## src/rtl/hazard_pkg.sv

```systemverilog
// Shared types for the pipeline hazard/stall controller: FSM states,
// the x0 register constant and the per-stage control bundle.
package hazard_pkg;

  typedef enum logic {
    RUN     = 1'b0,
    MC_BUSY = 1'b1
  } hz_state_e;

  localparam logic [4:0] REG_ZERO = 5'd0;

  typedef struct packed {
    logic stall_pc;
    logic stall_ifid;
    logic stall_idex;
    logic bubble_idex;
    logic bubble_exmem;
    logic flush_ifid;
    logic mc_busy;
  } stage_ctrl_t;

endpackage

```

## src/rtl/hazard_stall_controller_perf.sv

```systemverilog
// Optional event counters for the hazard controller (load-use stall
// cycles, multi-cycle stall cycles, redirect flushes); wrap at 2^CNT_W.
module hazard_perf_counters
  import hazard_pkg::*;
#(
  parameter int CNT_W = 32
) (
  input  logic             clk,
  input  logic             rst_n,
  input  logic             ev_loaduse,
  input  logic             ev_mc,
  input  logic             ev_flush,
  output logic [CNT_W-1:0] perf_loaduse_cnt,
  output logic [CNT_W-1:0] perf_mc_cnt,
  output logic [CNT_W-1:0] perf_flush_cnt
);

  always_ff @(posedge clk or negedge rst_n) begin
    if (!rst_n) begin
      perf_loaduse_cnt <= '0;
      perf_mc_cnt      <= '0;
      perf_flush_cnt   <= '0;
    end else begin
      if (ev_loaduse) perf_loaduse_cnt <= perf_loaduse_cnt + 1'b1;
      if (ev_mc)      perf_mc_cnt      <= perf_mc_cnt + 1'b1;
      if (ev_flush)   perf_flush_cnt   <= perf_flush_cnt + 1'b1;
    end
  end

endmodule

```

## src/rtl/hazard_stall_controller.sv

```systemverilog
// Stall/bubble/flush sequencing for the 5-stage core: load-use, mul/div
// occupancy, redirects and imem wait states. HAZARD_PERF_CNT_EN adds counters.
module hazard_stall_controller
  import hazard_pkg::*;
#(
  parameter int MC_LATENCY = 4,
  parameter int CNT_W      = 32
) (
  input  logic       clk,
  input  logic       rst_n,
  input  logic [4:0] id_rs1,
  input  logic [4:0] id_rs2,
  input  logic       id_use_rs1,
  input  logic       id_use_rs2,
  input  logic [4:0] ex_rd,
  input  logic       ex_mem_read,
  input  logic       ex_mc_start,
  input  logic       ex_redirect,
  input  logic       imem_ready,
  output logic       stall_pc,
  output logic       stall_ifid,
  output logic       stall_idex,
  output logic       bubble_idex,
  output logic       bubble_exmem,
  output logic       flush_ifid,
  output logic       mc_busy
`ifdef HAZARD_PERF_CNT_EN
  ,
  output logic [CNT_W-1:0] perf_loaduse_cnt,
  output logic [CNT_W-1:0] perf_mc_cnt,
  output logic [CNT_W-1:0] perf_flush_cnt
`endif
);

  localparam int             CW      = $clog2(MC_LATENCY + 1);
  localparam logic [CW-1:0]  MC_INIT = CW'(MC_LATENCY - 2);
  localparam bit             PARAM_OK = (MC_LATENCY >= 2) && (MC_LATENCY <= 32) && (CNT_W >= 1);

  hz_state_e   state;
  logic [CW-1:0] mc_cnt;
  stage_ctrl_t ctrl;
  logic        load_use;

  assign load_use = ex_mem_read && (ex_rd != REG_ZERO) &&
                    ((id_use_rs1 && (ex_rd == id_rs1)) ||
                     (id_use_rs2 && (ex_rd == id_rs2)));

  // mc_start overrides everything else so stall_idex never meets bubble_idex.
  always_comb begin
    ctrl = '0;
    if (state == RUN) begin
      if (ex_mc_start) begin
        ctrl.stall_pc     = 1'b1;
        ctrl.stall_ifid   = 1'b1;
        ctrl.stall_idex   = 1'b1;
        ctrl.bubble_exmem = 1'b1;
      end else if (ex_redirect) begin
        ctrl.flush_ifid  = 1'b1;
        ctrl.bubble_idex = 1'b1;
      end else if (load_use || !imem_ready) begin
        ctrl.stall_pc    = 1'b1;
        ctrl.stall_ifid  = 1'b1;
        ctrl.bubble_idex = 1'b1;
      end
    end else begin
      ctrl.mc_busy = 1'b1;
      if (mc_cnt != '0) begin
        ctrl.stall_pc     = 1'b1;
        ctrl.stall_ifid   = 1'b1;
        ctrl.stall_idex   = 1'b1;
        ctrl.bubble_exmem = 1'b1;
      end
    end
  end

  // Outputs are forced low for the whole reset assertion, not just at the edge.
  assign stall_pc     = rst_n & ctrl.stall_pc;
  assign stall_ifid   = rst_n & ctrl.stall_ifid;
  assign stall_idex   = rst_n & ctrl.stall_idex;
  assign bubble_idex  = rst_n & ctrl.bubble_idex;
  assign bubble_exmem = rst_n & ctrl.bubble_exmem;
  assign flush_ifid   = rst_n & ctrl.flush_ifid;
  assign mc_busy      = rst_n & ctrl.mc_busy;

  always_ff @(posedge clk or negedge rst_n) begin
    if (!rst_n) begin
      state  <= RUN;
      mc_cnt <= '0;
    end else begin
      case (state)
        RUN: if (ex_mc_start) begin
          state  <= MC_BUSY;
          mc_cnt <= MC_INIT;
        end
        MC_BUSY: begin
          if (mc_cnt == '0) state <= RUN;
          else              mc_cnt <= mc_cnt - 1'b1;
        end
        default: state <= RUN;
      endcase
    end
  end

  a_param_ok: assert property (@(posedge clk) PARAM_OK);
  a_no_mc_redirect: assert property (@(posedge clk) disable iff (!rst_n)
    !(state == RUN && ex_mc_start && ex_redirect));

`ifdef HAZARD_PERF_CNT_EN
  hazard_perf_counters #(.CNT_W(CNT_W)) u_perf (
    .clk              (clk),
    .rst_n            (rst_n),
    .ev_loaduse       (state == RUN && !ex_mc_start && !ex_redirect && load_use),
    .ev_mc            (ctrl.stall_idex),
    .ev_flush         (ctrl.flush_ifid),
    .perf_loaduse_cnt (perf_loaduse_cnt),
    .perf_mc_cnt      (perf_mc_cnt),
    .perf_flush_cnt   (perf_flush_cnt)
  );
`endif

endmodule

```

## config.mk

```make
export PLATFORM = asap7
export DESIGN_NAME = hazard_stall_controller
export DESIGN_NICKNAME = d
export VERILOG_FILES = /design/src/rtl/hazard_pkg.sv /design/src/rtl/hazard_stall_controller_perf.sv /design/src/rtl/hazard_stall_controller.sv
export SDC_FILE = /design/constraint.sdc
export NUM_CORES = 1
export LEC_CHECK = 0
export BUFFER_PORTS_ARGS = -buffer_cell BUFx2_ASAP7_75t_R
export CORE_AREA = 0.8 0.8 4.9 5.1
export CORNER = BC
export DETAILED_ROUTE_END_ITERATION = 8
export DIE_AREA = 0 0 5.7 5.9
export GPL_TIMING_DRIVEN = 1
export PLACE_DENSITY = 0.71
export SLEW_MARGIN = 20
export SYNTH_ARGS = -nofsm -noshare
export SYNTH_HDL_FRONTEND = slang
export SYNTH_SLANG_ARGS = --single-unit
```

## constraint.sdc

```tcl
# times in ps, capacitances in fF
create_clock -name clk -period 190 [get_ports clk]
set_input_delay 38 -clock clk [delete_from_list [all_inputs] [get_ports clk]]
set_output_delay 38 -clock clk [all_outputs]
set_load 5 [all_outputs]
```

## asap7_excerpts/config.mk

```make
# Excerpt of asap7/config.mk
# The design's config.mk overrides what is set with ?=.
export DONT_USE_CELLS          = *x1p*_ASAP7* *xp*_ASAP7*
export DONT_USE_CELLS          += SDF* ICG*
export MIN_ROUTING_LAYER       ?= M2
export MIN_CLK_ROUTING_LAYER   ?= M4
export MAX_ROUTING_LAYER       ?= M7
```

## asap7_excerpts/tech.lef

```lef
# Excerpt of asap7/lef/asap7_tech_1x_201209.lef
LAYER M1
  TYPE ROUTING ;
  DIRECTION VERTICAL ;
  PITCH 0.036 ;
  WIDTH 0.018 ;
END M1
LAYER M2
  TYPE ROUTING ;
  DIRECTION HORIZONTAL ;
  WIDTH 0.018 ;
  PITCH 0.045 0.036 ;
END M2
LAYER M3
  TYPE ROUTING ;
  DIRECTION VERTICAL ;
  PITCH 0.036 ;
  WIDTH 0.018 ;
END M3
LAYER M4
  TYPE ROUTING ;
  DIRECTION HORIZONTAL ;
  PITCH 0.048 ;
  WIDTH 0.024 ;
END M4
LAYER M5
  TYPE ROUTING ;
  DIRECTION VERTICAL ;
  PITCH 0.048 ;
  WIDTH 0.024 ;
END M5
LAYER M6
  TYPE ROUTING ;
  DIRECTION HORIZONTAL ;
  PITCH 0.064 ;
  WIDTH 0.032 ;
END M6
LAYER M7
  TYPE ROUTING ;
  DIRECTION VERTICAL ;
  PITCH 0.064 ;
  WIDTH 0.032 ;
  TYPE ROUTING ;
  DIRECTION VERTICAL ;
END M7
# Excerpt of asap7/lef/asap7sc7p5t_28_R_1x_220121a.lef
SITE asap7sc7p5t
  CLASS CORE ;
  SIZE 0.054 BY 0.270 ;
END asap7sc7p5t
```

## asap7_excerpts/setRC.tcl

```tcl
# Excerpt of asap7/setRC.tcl
# Resistance in kohm and capacitance in fF, per um of wire. Final timing uses extracted values instead.
set_layer_rc -layer M2 -resistance 4.62311E-02 -capacitance 1.84542E-01
set_layer_rc -layer M3 -resistance 3.63251E-02 -capacitance 1.53955E-01
set_layer_rc -layer M4 -resistance 2.03083E-02 -capacitance 1.89434E-01
set_layer_rc -layer M5 -resistance 1.93005E-02 -capacitance 1.71593E-01
set_layer_rc -layer M6 -resistance 1.18619E-02 -capacitance 1.76146E-01
set_layer_rc -layer M7 -resistance 1.25311E-02 -capacitance 1.47030E-01
set_wire_rc -signal -resistance 3.23151E-02 -capacitance 1.73323E-01
set_wire_rc -clock -resistance 5.13971E-02 -capacitance 1.44549E-01
```

## asap7_excerpts/cells.lib

```liberty
/* An excerpt, not the whole library; the values are those that the flow read. Cells: for some kinds
   of gate, the type with the most total area after synthesis (run 1). Some cells of the worst setup
   path after synthesis (run 1) are included. Delay tables are given for some arcs of that path, cut
   to the rows and columns near its slews and loads. Where several tables fit an arc's edges, the
   slowest sets its delay; tables that set no delay on this path are left out. Units and nominal
   conditions, the same in each file, are given once. Everything else is left out. */
/* asap7/lib/NLDM/asap7sc7p5t_AO_RVT_FF_nldm_211120.lib.gz */
library (asap7sc7p5t_AO_RVT_FF_nldm_211120) {
  delay_model : table_lookup;
  capacitive_load_unit (1,ff);
  leakage_power_unit : "1pW";
  time_unit : "1ps";
  voltage_unit : "1V";
  nom_temperature : 0;
  nom_voltage : 0.77;
  operating_conditions (PVT_0P77V_0C) {
    process : 1;
    temperature : 0;
    voltage : 0.77;
  }
  lu_table_template (delay_template_7x7_x1) {
    variable_1 : input_net_transition;
    variable_2 : total_output_net_capacitance;
  }
  cell (AO21x2_ASAP7_75t_R) {
    area : 0.10206;
    pin (Y) {
      direction : output;
      function : "(A1 * A2) + (B)";
      max_capacitance : 92.16;
      timing () {
        related_pin : "B";
        timing_sense : positive_unate;
        timing_type : combinational;
        when : "(!A1 * A2)";
        cell_fall (delay_template_7x7_x1) {
          index_1 ("5, 10, 20");
          index_2 ("1.44, 2.88, 5.76");
          values ( \
            "18.1785, 20.662, 24.7912", \
            "19.3055, 21.7976, 25.9234", \
            "21.5549, 24.0298, 28.1465" \
          );
        }
      }
    }
    pin (A1) {
      direction : input;
      capacitance : 0.619635;
    }
    pin (A2) {
      direction : input;
      capacitance : 0.635558;
    }
    pin (B) {
      direction : input;
      capacitance : 0.635811;
    }
  }
}
/* asap7/lib/NLDM/asap7sc7p5t_INVBUF_RVT_FF_nldm_220122.lib.gz */
library (asap7sc7p5t_INVBUF_RVT_FF_nldm_211120) {
  lu_table_template (delay_template_7x7_x1) {
    variable_1 : input_net_transition;
    variable_2 : total_output_net_capacitance;
  }
  cell (BUFx2_ASAP7_75t_R) {
    area : 0.0729;
    pin (Y) {
      direction : output;
      function : "A";
      max_capacitance : 92.16;
      timing () {
        related_pin : "A";
        timing_sense : positive_unate;
        timing_type : combinational;
        cell_fall (delay_template_7x7_x1) {
          index_1 ("5, 10, 20, 40");
          index_2 ("1.44, 2.88, 5.76");
          values ( \
            "13.3951, 15.6055, 19.421", \
            "15.033, 17.2451, 21.0313", \
            "18.1586, 20.3794, 24.1683", \
            "22.9131, 25.2633, 29.1814" \
          );
        }
      }
    }
    pin (A) {
      direction : input;
      capacitance : 0.577042;
    }
  }
  cell (INVx1_ASAP7_75t_R) {
    area : 0.04374;
    leakage_power () {
      value : 32.6162;
    }
    pin (Y) {
      direction : output;
      function : "!A";
      max_capacitance : 46.08;
    }
    pin (A) {
      direction : input;
      capacitance : 0.683716;
    }
  }
}
/* asap7/lib/NLDM/asap7sc7p5t_OA_RVT_FF_nldm_211120.lib.gz */
library (asap7sc7p5t_OA_RVT_FF_nldm_211120) {
  lu_table_template (delay_template_7x7_x1) {
    variable_1 : input_net_transition;
    variable_2 : total_output_net_capacitance;
  }
  cell (OA21x2_ASAP7_75t_R) {
    area : 0.10206;
    pin (Y) {
      direction : output;
      function : "(A1 * B) + (A2 * B)";
      max_capacitance : 92.16;
      timing () {
        related_pin : "B";
        timing_sense : positive_unate;
        timing_type : combinational;
        when : "(A1 * !A2)";
        cell_fall (delay_template_7x7_x1) {
          index_1 ("10, 20, 40");
          index_2 ("1.44, 2.88");
          values ( \
            "14.1212, 16.2854", \
            "17.225, 19.4093", \
            "21.69, 24.0173" \
          );
        }
      }
    }
    pin (A1) {
      direction : input;
      capacitance : 0.618357;
    }
    pin (A2) {
      direction : input;
      capacitance : 0.64849;
    }
    pin (B) {
      direction : input;
      capacitance : 0.636321;
    }
  }
}
/* asap7/lib/NLDM/asap7sc7p5t_SIMPLE_RVT_FF_nldm_211120.lib.gz */
library (asap7sc7p5t_SIMPLE_RVT_FF_nldm_250407) {
  lu_table_template (delay_template_7x7) {
    variable_1 : input_net_transition;
    variable_2 : total_output_net_capacitance;
  }
  cell (AND2x2_ASAP7_75t_R) {
    area : 0.08748;
    cell_leakage_power : 91.3895;
    leakage_power () {
      value : 91.3895;
    }
    pin (Y) {
      direction : output;
      function : "(A * B)";
      max_capacitance : 92.16;
    }
    pin (A) {
      direction : input;
      capacitance : 0.565527;
    }
    pin (B) {
      direction : input;
      capacitance : 0.577011;
    }
  }
  cell (OR4x1_ASAP7_75t_R) {
    area : 0.10206;
    pin (Y) {
      direction : output;
      function : "(A) + (B) + (C) + (D)";
      max_capacitance : 46.08;
      timing () {
        related_pin : "C";
        timing_sense : positive_unate;
        timing_type : combinational;
        cell_fall (delay_template_7x7) {
          index_1 ("5, 10");
          index_2 ("1.44, 2.88, 5.76");
          values ( \
            "27.8934, 32.5978, 40.5182", \
            "28.7735, 33.4832, 41.4054" \
          );
        }
      }
    }
    pin (A) {
      direction : input;
      capacitance : 0.65693;
    }
    pin (B) {
      direction : input;
      capacitance : 0.613645;
    }
    pin (C) {
      direction : input;
      capacitance : 0.612334;
    }
    pin (D) {
      direction : input;
      capacitance : 0.630443;
    }
  }
  cell (XNOR2x2_ASAP7_75t_R) {
    area : 0.16038;
    cell_leakage_power : 154.365;
    leakage_power () {
      value : 154.365;
    }
    pin (Y) {
      direction : output;
      function : "(A * B) + (!A * !B)";
      max_capacitance : 92.16;
    }
    pin (A) {
      direction : input;
      capacitance : 1.08224;
    }
    pin (B) {
      direction : input;
      capacitance : 1.01434;
    }
  }
}
/* asap7/lib/NLDM/asap7sc7p5t_SEQ_RVT_FF_nldm_220123.lib */
library (asap7sc7p5t_SEQ_RVT_FF_nldm_220123) {
  lu_table_template (delay_template_7x7) {
    variable_1 : input_net_transition;
    variable_2 : total_output_net_capacitance;
  }
  cell (DFFASRHQNx1_ASAP7_75t_R) {
    area : 0.37908;
    leakage_power () {
      value : 190.671;
    }
    pin (QN) {
      direction : output;
      function : "IQN";
      max_capacitance : 46.08;
      timing () {
        related_pin : "CLK";
        timing_sense : non_unate;
        timing_type : rising_edge;
        cell_rise (delay_template_7x7) {
          index_1 ("5, 10");
          index_2 ("2.88, 5.76, 11.52");
          values ( \
            "46.3054, 55.9834, 72.4464", \
            "47.8334, 57.5094, 74.0094" \
          );
        }
      }
    }
    pin (CLK) {
      direction : input;
      capacitance : 0.503152;
    }
    pin (D) {
      direction : input;
      capacitance : 0.623429;
    }
    pin (RESETN) {
      direction : input;
      capacitance : 0.802909;
    }
    pin (SETN) {
      direction : input;
      capacitance : 1.16446;
    }
    ff (IQN,IQNN) {
      clear : "!SETN";
      clocked_on : "CLK";
      next_state : "!D";
      preset : "!RESETN";
    }
  }
}
```

---- The excerpt's cells in the synthesized netlist (run 1) ----
cells by type
  cell type                      number  area of all instances (um^2)
  DFFASRHQNx1                    4       1.516
  XNOR2x2                        7       1.123
  AND2x2                         5       0.437
  INVx1                          6       0.262
  BUFx2                          2       0.146
  AO21x2                         1       0.102
  OA21x2                         1       0.102
  OR4x1                          1       0.102
  types not in the excerpt (16)  22      2.420
  total                          49      6.211

---- Worst setup path after synthesis (run 1), arc by arc ----
Ideal clock, no wire load.
launch
  kind .................................... register to output
  clock arrival at the launching flip-flop .. 0.0 ps
arc by arc
  cell type    timing arc  transitions  input transition (ps)  fanout  load (fF)  cell delay (ps)  arrival at the output (ps)
  DFFASRHQNx1  CLK->QN     rise->rise   0.0                    3       2.98       45.1             45.1
  INVx2        A->Y        rise->fall   28.0                   1       0.61       5.9              51.0
  OR4x1        C->Y        fall->fall   7.2                    3       1.70       29.1             80.1
  OA21x2       B->Y        fall->fall   15.1                   4       2.15       16.8             96.9
  AO32x1       B1->Y       fall->fall   10.1                   1       0.64       21.5             118.4
  AO21x2       B->Y        fall->fall   8.4                    2       5.58       25.3             143.7
  BUFx2        A->Y        fall->fall   18.0                   1       5.00       22.5             166.2
end of the path
  arrival ................................. 166.2 ps
  required time ........................... 152.0 ps
  setup slack ............................. -14.2 ps

==> impl_metrics.tcl, run 1 <==
set metrics [dict create \
    io_pins 30 \
    slowest_stage "DFFASRHQNx1" \
    cp_data_arrival_time_ps 177 \
    synth_ff_type "DFFASRHQNx1" \
    relSlewSlack 0.906 \
    p_int_uw 210 \
    reg2reg_setup_slack_ps 47 \
    yosys-top-cells-area "DFFASRHQNx1 (24%), XNOR2x2 (18%), AND2x2 (7.0%)" \
    fillers 92 \
    postLayoutSetupSlackWorst_ps -24.7 \
    layout-drive-gt1-share 0.677 \
    clock-sinks 4 \
    synth_area_per_cell_um2 0.127 \
    fmax_ghz 4.66 \
    clk_path_buf_depth 2 \
    synthCells 49 \
    path_buf_inv 2 \
    max_cap_viol_count 0 \
    ys_ff_latch 4 \
    die_w_um 5.70 \
    seq_area_um2 1.52 \
    hold_viol_final 0 \
    layout_min_cycle_time_ps 215 \
    diodes 0 \
    start_util 0.379 \
    num_vias 605 \
    die_y_um 5.90 \
    power_switching_share 0.370 \
    yosysTopAreaCellShare 0.244 \
    wire_per_inst_um 1.15 \
    nNetsFinal 118 \
    outcome "complete, but fails checks" \
    drt_iter0_markers 6 \
    finalCritPeriodShare 1.13 \
    final.setup.tns_ps -106 \
    dr.pass1.iters 2 \
    hold_buffers 0 \
    dp_slack_ps -9.65 \
    start_kind "flop" \
    holdCritPathClass "in2async" \
    power_density_mw_per_mm2 31000 \
    cts-htree-levels 1 \
    p_total_uw 333 \
    vias_per_cell 4.92 \
    reg2reg_depth 6 \
    grt.overflow.total 0 \
    rr_endpoint "mc_cnt[0]$_DFFE_PN0P_" \
    gp_congestion 0.521 \
    grt.total_usage 0.0519 \
    totalWireLength_um 142 \
    switchingPower_uw 123 \
    multi_input_area_um2 4.24 \
    synth_commonest_cells "XNOR2x2 (7), INVx1 (6), AND2x2 (5)" \
    ant_nets 0 \
    rsz0062_at_grt "true" \
    cp_max_fo 2 \
    dpl.hpwl_um 120 \
    synth_most_common_cell "XNOR2x2" \
    cp_data_required_time_ps 152 \
    crit_family "compound AO/OA/AOI/OAI gates" \
    ys_types 24 \
    area_delta_synth_final_pct 73.0 \
    ys_seq_area_frac 0.244 \
    grt_max_degree 12 \
    clk_pin_slew_ps 7 \
    synth_area_um2 6.21 \
    timing.rr.start "mc_cnt[1]$_DFFE_PN0P_" \
    ys_async_sr_fraction 1.00 \
    route.detailed.drc 0 \
    pwr-share-seq 0.160 \
    fin_worst_skew_ps 0.783 \
    portBuffers 29 \
    core_um2 16.4 \
    p_comb_frac 0.743 \
    end_kind "output pin" \
    p_leak_uw 0.00657 \
    worst_pin_slew_ps 30.1 \
    cp_cell_sequence "INVx2 > OR4x1 > OA21x2 > AO32x1 > AO21x2 > BUFx3" \
    fp-row-count 15 \
    violations "setup timing" \
    hold_ws_ps 13.1 \
    synth_area_leader_cell "DFFASRHQNx1" \
    dieArea_um2 33.6 \
    yosysWarningCount 1 \
    first_global_vias 626 \
    crit_type "reg2out" \
    setup_violations 5 \
    p_clk_frac 0.097 \
    cpPeakStageDelay_ps 44 \
    cts_buffers 3 \
    insertion_delay_ps 25 \
    vdd_drop_max_v 0.00660 \
    cts_root_buf "BUFx2" \
    grt_pass1_wl_um 224 \
    slew_violations 0 \
    cts_tree "done" \
]
==> registers in the layout (all words and copies together) (netlist names) <==
name / count
mc_cnt: 3
state: 1
==> stage by stage <==
stage	cell area (µm²)	utilization	cells
6_report	10.7	0.655	123
4_1_cts	10.5	0.637	121
3_3_place_gp	9.94	0.606	117
3_5_place_dp	9.94	0.606	117
5_1_grt	10.7	0.655	123
2_1_floorplan	6.42	-	52
==> logic make-up after synthesis <==
family	Yosys count	share of synthesized area
AOI/OAI and AO/OA	11	0.209
other	1	0.00704
xor gates and xnor gates	9	0.235
and+or+nand+nor	15	0.230
DFF	4	0.244
buffers and inverters	9	0.0751
==> what timing repair did <==
item | in CTS | in global routing
endpoints found under the setup margin | 5 | 5
setup buffers | 1 | 2
pin swaps | 1 | 0
resized for setup | 10 | 2
endpoints found under the hold margin | 0 | 0
==> worst max-delay path by stage <==
stage / from / to / slack, ps / cells after the start
after detailed placement: ex_rd[4] / stall_ifid / -10 / 7
after global routing: mc_cnt[0]$_DFFE_PN0P_ / stall_ifid / -28 / 6
after floorplan: mc_cnt[2]$_DFFE_PN0P_ / stall_pc / -9 / 6
after global placement: ex_rd[4] / stall_ifid / -9 / 7
final: mc_cnt[1]$_DFFE_PN0P_ / stall_ifid / -25 / 6
after CTS: mc_cnt[1]$_DFFE_PN0P_ / stall_ifid / -24 / 6
==> power by group through the flow <==
stage	Combinational (µW)	Sequential (µW)	Clock, µW
detailed placement	196	54.4	0
CTS	219	52.9	32.6
finish	247	53.3	32.3
global route	256	53.8	33.6
floorplan	126	57.2	0
global placement	196	54.4	0
==> area by class of cell <==
class                      count  share of cell area
clock buffer                   3              0.0204
inverter                       7              0.0312
multi-input combinational     35               0.395
sequential                     4               0.141
tap                           30              0.0814
tie                            4              0.0163
timing repair buffer          40               0.315
==> cell usage in the layout, fill, tap and decap left out, drive strengths merged <==
| cell | count |
|---|---|
| XOR2 | 1 |
| DFFASRHQN | 4 |
| AO21 | 3 |
| AND2 | 5 |
| OA211 | 2 |
| BUF | 43 |
| NOR2 | 2 |
| XNOR2 | 8 |
| INV | 7 |
| TIEHI | 4 |
| OR4 | 1 |
| AO221 | 1 |
| AO32 | 1 |
| AOI211 | 1 |
| OR5 | 1 |
| AND3 | 2 |
| OA21 | 1 |
| AOI21 | 1 |
| AND4 | 4 |
| AO22 | 1 |
==> routing by layer <==
layer	share of wire	track usage	routed length [µm]	vias to the layer above
M4	0.085	0.0135	12	14
M2	0.33	0.0859	47	299
M1	-	-	-	253
M5	0.070	0.0407	10	0
M3	0.49	0.114	70	39
M6	0	0	0	0
M7	0	0	0	-
Power figures use the tool's default switching activity.
==> run 2: changes to the inputs <==
Clock period 190 ps to 270 ps, I/O delays scaled along.
==> run 2 against run 1 <==
Combinational power down 56%; the run now ends clean; utilization down 8.2 points; routed wire length down 11%; register-to-register slack better by 94 ps; largest power group unchanged.
==> impl_metrics.tcl, run 2 (same netlist as run 1, synthesis figures left out) <==
set metrics [dict create \
    outcome "complete, no violations" \
    vdd_drop_max_v 0.00436 \
    max_cap_viol_count 0 \
    hold_ws_ps 28.1 \
    io_pins 30 \
    cts_root_buf "BUFx2" \
    holdCritPathClass "in2async" \
    largest_reg_flops 3 \
    regMostFlops "mc_cnt" \
    vias_per_cell 4.85 \
    cp_max_fo 4 \
    fp-row-count 15 \
    dr.pass1.iters 2 \
    path_buf_inv 2 \
    clock-sinks 4 \
    rsz0062_at_grt "false" \
    drt_iter0_markers 38 \
    worst_pin_slew_ps 29.8 \
    route.detailed.drc 0 \
    dieArea_um2 33.6 \
    cp_cell_sequence "INVx2 > OR4x1 > OA21x2 > AO32x1 > AO21x2 > BUFx2" \
    final_common_cell "BUFx2" \
    hold_viol_final 0 \
    portBuffers 29 \
    die_w_um 5.70 \
    dp_slack_ps 38.1 \
    reg_top3 "mc_cnt x3, state x1" \
    cts_tree "done" \
    p_leak_uw 0.00518 \
    start_kind "flop" \
    die_y_um 5.90 \
    grt_max_degree 12 \
    cts_buffers 3 \
    num_vias 543 \
    core_um2 16.4 \
    grt_pass1_wl_um 214 \
    ant_nets 0 \
    insertion_delay_ps 25 \
    slew_violations 0 \
    wire_per_inst_um 1.13 \
    diodes 0 \
    crit_type "reg2out" \
    area_delta_synth_final_pct 51.4 \
    layout_min_cycle_time_ps 242 \
    finalCritPeriodShare 0.897 \
    grt.total_usage 0.0493 \
    cp_data_arrival_time_ps 188 \
    layout-drive-gt1-share 0.622 \
    cts-htree-levels 1 \
    power_density_mw_per_mm2 18300 \
    cp_data_required_time_ps 216 \
    nNetsFinal 107 \
    crit_family "compound AO/OA/AOI/OAI gates" \
    relSlewSlack 0.907 \
    cpPeakStageDelay_ps 48 \
    end_kind "output pin" \
    hold_buffers 0 \
    clk_path_buf_depth 2 \
    gp_congestion 0.479 \
    final_cell_mix "BUFx2 (32), XNOR2x2 (7), INVx1 (6)" \
    fmax_ghz 4.13 \
    clk_pin_slew_ps 7 \
    start_util 0.379 \
    slowest_stage "DFFASRHQNx1" \
    grt.overflow.total 0 \
    dpl.hpwl_um 119 \
    fin_worst_skew_ps 0.672 \
    totalWireLength_um 126 \
    post-cts-setup-buffer-count 0 \
    first_global_vias 620 \
    setup_violations 0 \
    final.setup.tns_ps 0 \
    postLayoutSetupSlackWorst_ps 27.7 \
    cts_resized 0 \
]
-- run 2: path summary, 6_finish.rpt --
kind | from | slack, ps | end | cells past startpoint
max | mc_cnt[1]$_DFFE_PN0P_ | 28 | stall_ifid | 6
min | rst_n | 28 | mc_cnt[2]$_DFFE_PN0P_ | 1
max reg2reg | state$_DFF_PN0_ | 141 | mc_cnt[1]$_DFFE_PN0P_ | 3
min reg2reg | mc_cnt[2]$_DFFE_PN0P_ | 38 | mc_cnt[2]$_DFFE_PN0P_ | 1
max in group asynchronous | rst_n | 232 | mc_cnt[0]$_DFFE_PN0P_ | 1
min in group clk | mc_cnt[2]$_DFFE_PN0P_ | 38 | mc_cnt[2]$_DFFE_PN0P_ | 1
-- run 2: layout make-up --
| cell class | instances | area (µm²) |
|---|---|---|
| clock buffer | 3 | 0.219 |
| fill | 102 | 7.00 |
| inverter | 7 | 0.321 |
| multi-input combinational | 35 | 4.18 |
| sequential | 4 | 1.52 |
| tap | 30 | 0.875 |
| tie | 4 | 0.175 |
| timing repair buffer | 29 | 2.11 |
-- run 2: worst reg2reg max path, stage delays in order, from the launching register on --
cell         delay [ps]
DFFASRHQNx1          48
INVx1                22
AND3x1               24
AO221x1              21
-- run 2: layer usage --
metal,up-vias,wire (µm),track usage
M5,0,12,0.0420
M4,15,9,0.0135
M7,-,0,0
M2,259,45,0.0858
M1,231,-,-
M3,38,58,0.102
M6,0,0,0
-- run 2: per-stage QoR --
stage          cell area, µm²  power, µW  utilization  instances
4_1_cts                  9.40        173        0.573        112
3_3_place_gp             9.19        149        0.560        109
3_5_place_dp             9.19        150        0.560        109
6_report                 9.40        172        0.573        112
2_1_floorplan            6.34        125            -         52
5_1_grt                  9.40        178        0.573        112
-- run 2: power by group --
group          switching (µW)  internal (µW)
clock network            8.45           14.6
logic                    56.0           52.3
registers                8.57           32.1
==> run 3: changes to the inputs <==
Settings changed: CTS_BUF_LIST from default to BUFx8_ASAP7_75t_R, SYNTH_HIERARCHICAL from default to 1, SYNTH_MINIMUM_KEEP_SIZE from default to 0.
==> run 3 against run 2 <==
Non-clock buffer count is the same; die area is the same; global-route usage is essentially flat; first-iteration DRC count grew 5.3%.
==> impl_metrics.tcl, run 3 <==
set metrics [dict create \
    outcome "complete, no violations" \
    final_common_cell "BUFx2" \
    max_cap_viol_count 0 \
    layout-drive-gt1-share 0.622 \
    drt_iter0_markers 40 \
    synth_commonest_cells "XNOR2x2 (7), INVx1 (6), AND2x2 (5)" \
    power_switching_share 0.358 \
    power_density_mw_per_mm2 21500 \
    gp_congestion 0.479 \
    fmax_ghz 4.03 \
    nNetsFinal 107 \
    slew_violations 0 \
    grt.overflow.total 0 \
    clk_path_buf_depth 2 \
    dp_cells 109 \
    cts_resized 0 \
    dpl.hpwl_um 119 \
    fp-row-count 15 \
    diodes 0 \
    dieArea_um2 33.6 \
    final_cell_mix "BUFx2 (29), XNOR2x2 (7), INVx1 (6)" \
    crit_type "reg2out" \
    hold_viol_final 0 \
    ant_nets 0 \
    clock-sinks 4 \
    vdd_drop_max_v 0.00493 \
    dr_wl_m3_um 60 \
    p_clk_frac 0.287 \
    relSlewSlack 0.907 \
    cts_root_buf "BUFx8" \
    rsz0062_at_grt "false" \
    vias_per_cell 4.86 \
    route.detailed.drc 0 \
    largest_reg_flops 3 \
    start_util 0.379 \
    timing.rr.start "state$_DFF_PN0_" \
    final.setup.tns_ps 0 \
    p_leak_uw 0.00550 \
    end_kind "output pin" \
    clk_pin_slew_ps 6 \
    ys_seq_area_frac 0.244 \
    synth_area_per_cell_um2 0.127 \
    regMostFlops "mc_cnt" \
    post-cts-setup-buffer-count 0 \
    wire_per_inst_um 1.14 \
    cp_data_arrival_time_ps 194 \
    p_comb_frac 0.518 \
    yosys-top-cells-area "DFFASRHQNx1 (24%), XNOR2x2 (18%), AND2x2 (7.0%)" \
    grt_pass1_wl_um 216 \
    ys_ff_latch 4 \
    dp_slack_ps 38.1 \
    fin_worst_skew_ps 0.345 \
    synth_area_um2 6.21 \
    grt.total_usage 0.0497 \
    dr.pass1.iters 2 \
    postLayoutSetupSlackWorst_ps 22.1 \
    yosysWarningCount 32 \
    core_um2 16.4 \
    switchingPower_uw 74.8 \
    p_int_uw 134 \
    grt_max_degree 12 \
    insertion_delay_ps 30 \
    num_vias 544 \
    reg_top3 "mc_cnt x3, state x1" \
    holdCritPathClass "in2async" \
    finalNonFillerCells 112 \
    ys_async_sr_fraction 1.00 \
    worst_pin_slew_ps 29.8 \
    first_global_vias 620 \
    synthCells 49 \
    cts_buffers 3 \
    area_delta_synth_final_pct 56.3 \
    dr.max_layer_used "M5" \
    io_pins 30 \
    reg2reg_setup_slack_ps 141 \
    rr_endpoint "mc_cnt[1]$_DFFE_PN0P_" \
    reg2reg_depth 3 \
    layout_min_cycle_time_ps 248 \
    synth_ff_type "DFFASRHQNx1" \
    die_w_um 5.70 \
    hold_ws_ps 23.2 \
    finalCritPeriodShare 0.918 \
    yosysTopAreaCellShare 0.244 \
    wl_m2_um 45 \
    start_kind "flop" \
    ys_types 24 \
    cp_max_fo 4 \
    cp_data_required_time_ps 216 \
    cts-htree-levels 1 \
    setup_violations 0 \
    placed_area_um2 9.19 \
    hold_buffers 0 \
    fin_area_um2 9.71 \
    wl_m4_um 9 \
    synth_most_common_cell "XNOR2x2" \
    die_y_um 5.90 \
    synth_area_leader_cell "DFFASRHQNx1" \
    pwr-share-seq 0.195 \
    portBuffers 29 \
    totalWireLength_um 128 \
    cts_tree "done" \
]
==> run 3: cell count changes in the layout (fill, tap and decap cells not counted) <==
cell   change
BUFx8      +3
BUFx2      -3
==> run 3: routing by layer <==
layer,vias to the layer above,GRT usage
M3,36,0.104
M5,0,0.0420
M6,0,0
M1,231,-
M4,15,0.0135
M2,262,0.0858
M7,-,0
==> run 3: area by class of cell <==
type                       instances  area [µm²]
multi-input combinational         35        4.18
clock buffer                       3       0.525
tie                                4       0.175
fill                              99        6.69
sequential                         4        1.52
inverter                           7       0.321
timing repair buffer              29        2.11
tap                               30       0.875
==> run 3: cells by family after synthesis <==
group	count (synthesis)	synth area share
DFF	4	0.244
and+or+nand+nor	15	0.230
xor gates and xnor gates	9	0.235
AOI/OAI and AO/OA	11	0.209
other	1	0.00704
buffers and inverters	9	0.0751
==> run 3: power by group through the flow <==
stage	registers, µW	logic, µW	clock network (µW)
2_1_floorplan	40.3	85.2	0
3_3_place_gp	40.9	108	0
3_5_place_dp	41.1	109	0
4_1_cts	40.8	109	60.2
5_1_grt	41.5	113	61.1
6_report	40.8	108	60.0
==> run 3: worst max-delay path: stages, from the launching register on <==
cell and delay, ps:
DFFASRHQNx1 48, INVx2 6, OR4x1 30, OA21x2 18, AO32x1 22, AO21x2 19, BUFx2 19
==> run 3: metrics by stage <==
| step | utilization | total power (µW) |
|---|---|---|
| after global placement | 0.560 | 149 |
| after CTS | 0.592 | 210 |
| after floorplan | - | 125 |
| after detailed placement | 0.560 | 150 |
| after global routing | 0.592 | 215 |
| final | 0.592 | 209 |
==> run 3: worst max-delay path by stage <==
stage | from | end | slack [ps] | cells after the start
CTS | mc_cnt[1]$_DFFE_PN0P_ | stall_ifid | 22 | 6
floorplan | ex_rd[4] | stall_pc | 49 | 6
global route | mc_cnt[1]$_DFFE_PN0P_ | stall_ifid | 18 | 6
detailed placement | ex_rd[4] | stall_ifid | 38 | 7
finish | mc_cnt[1]$_DFFE_PN0P_ | stall_ifid | 22 | 6
global placement | ex_rd[4] | stall_ifid | 39 | 7
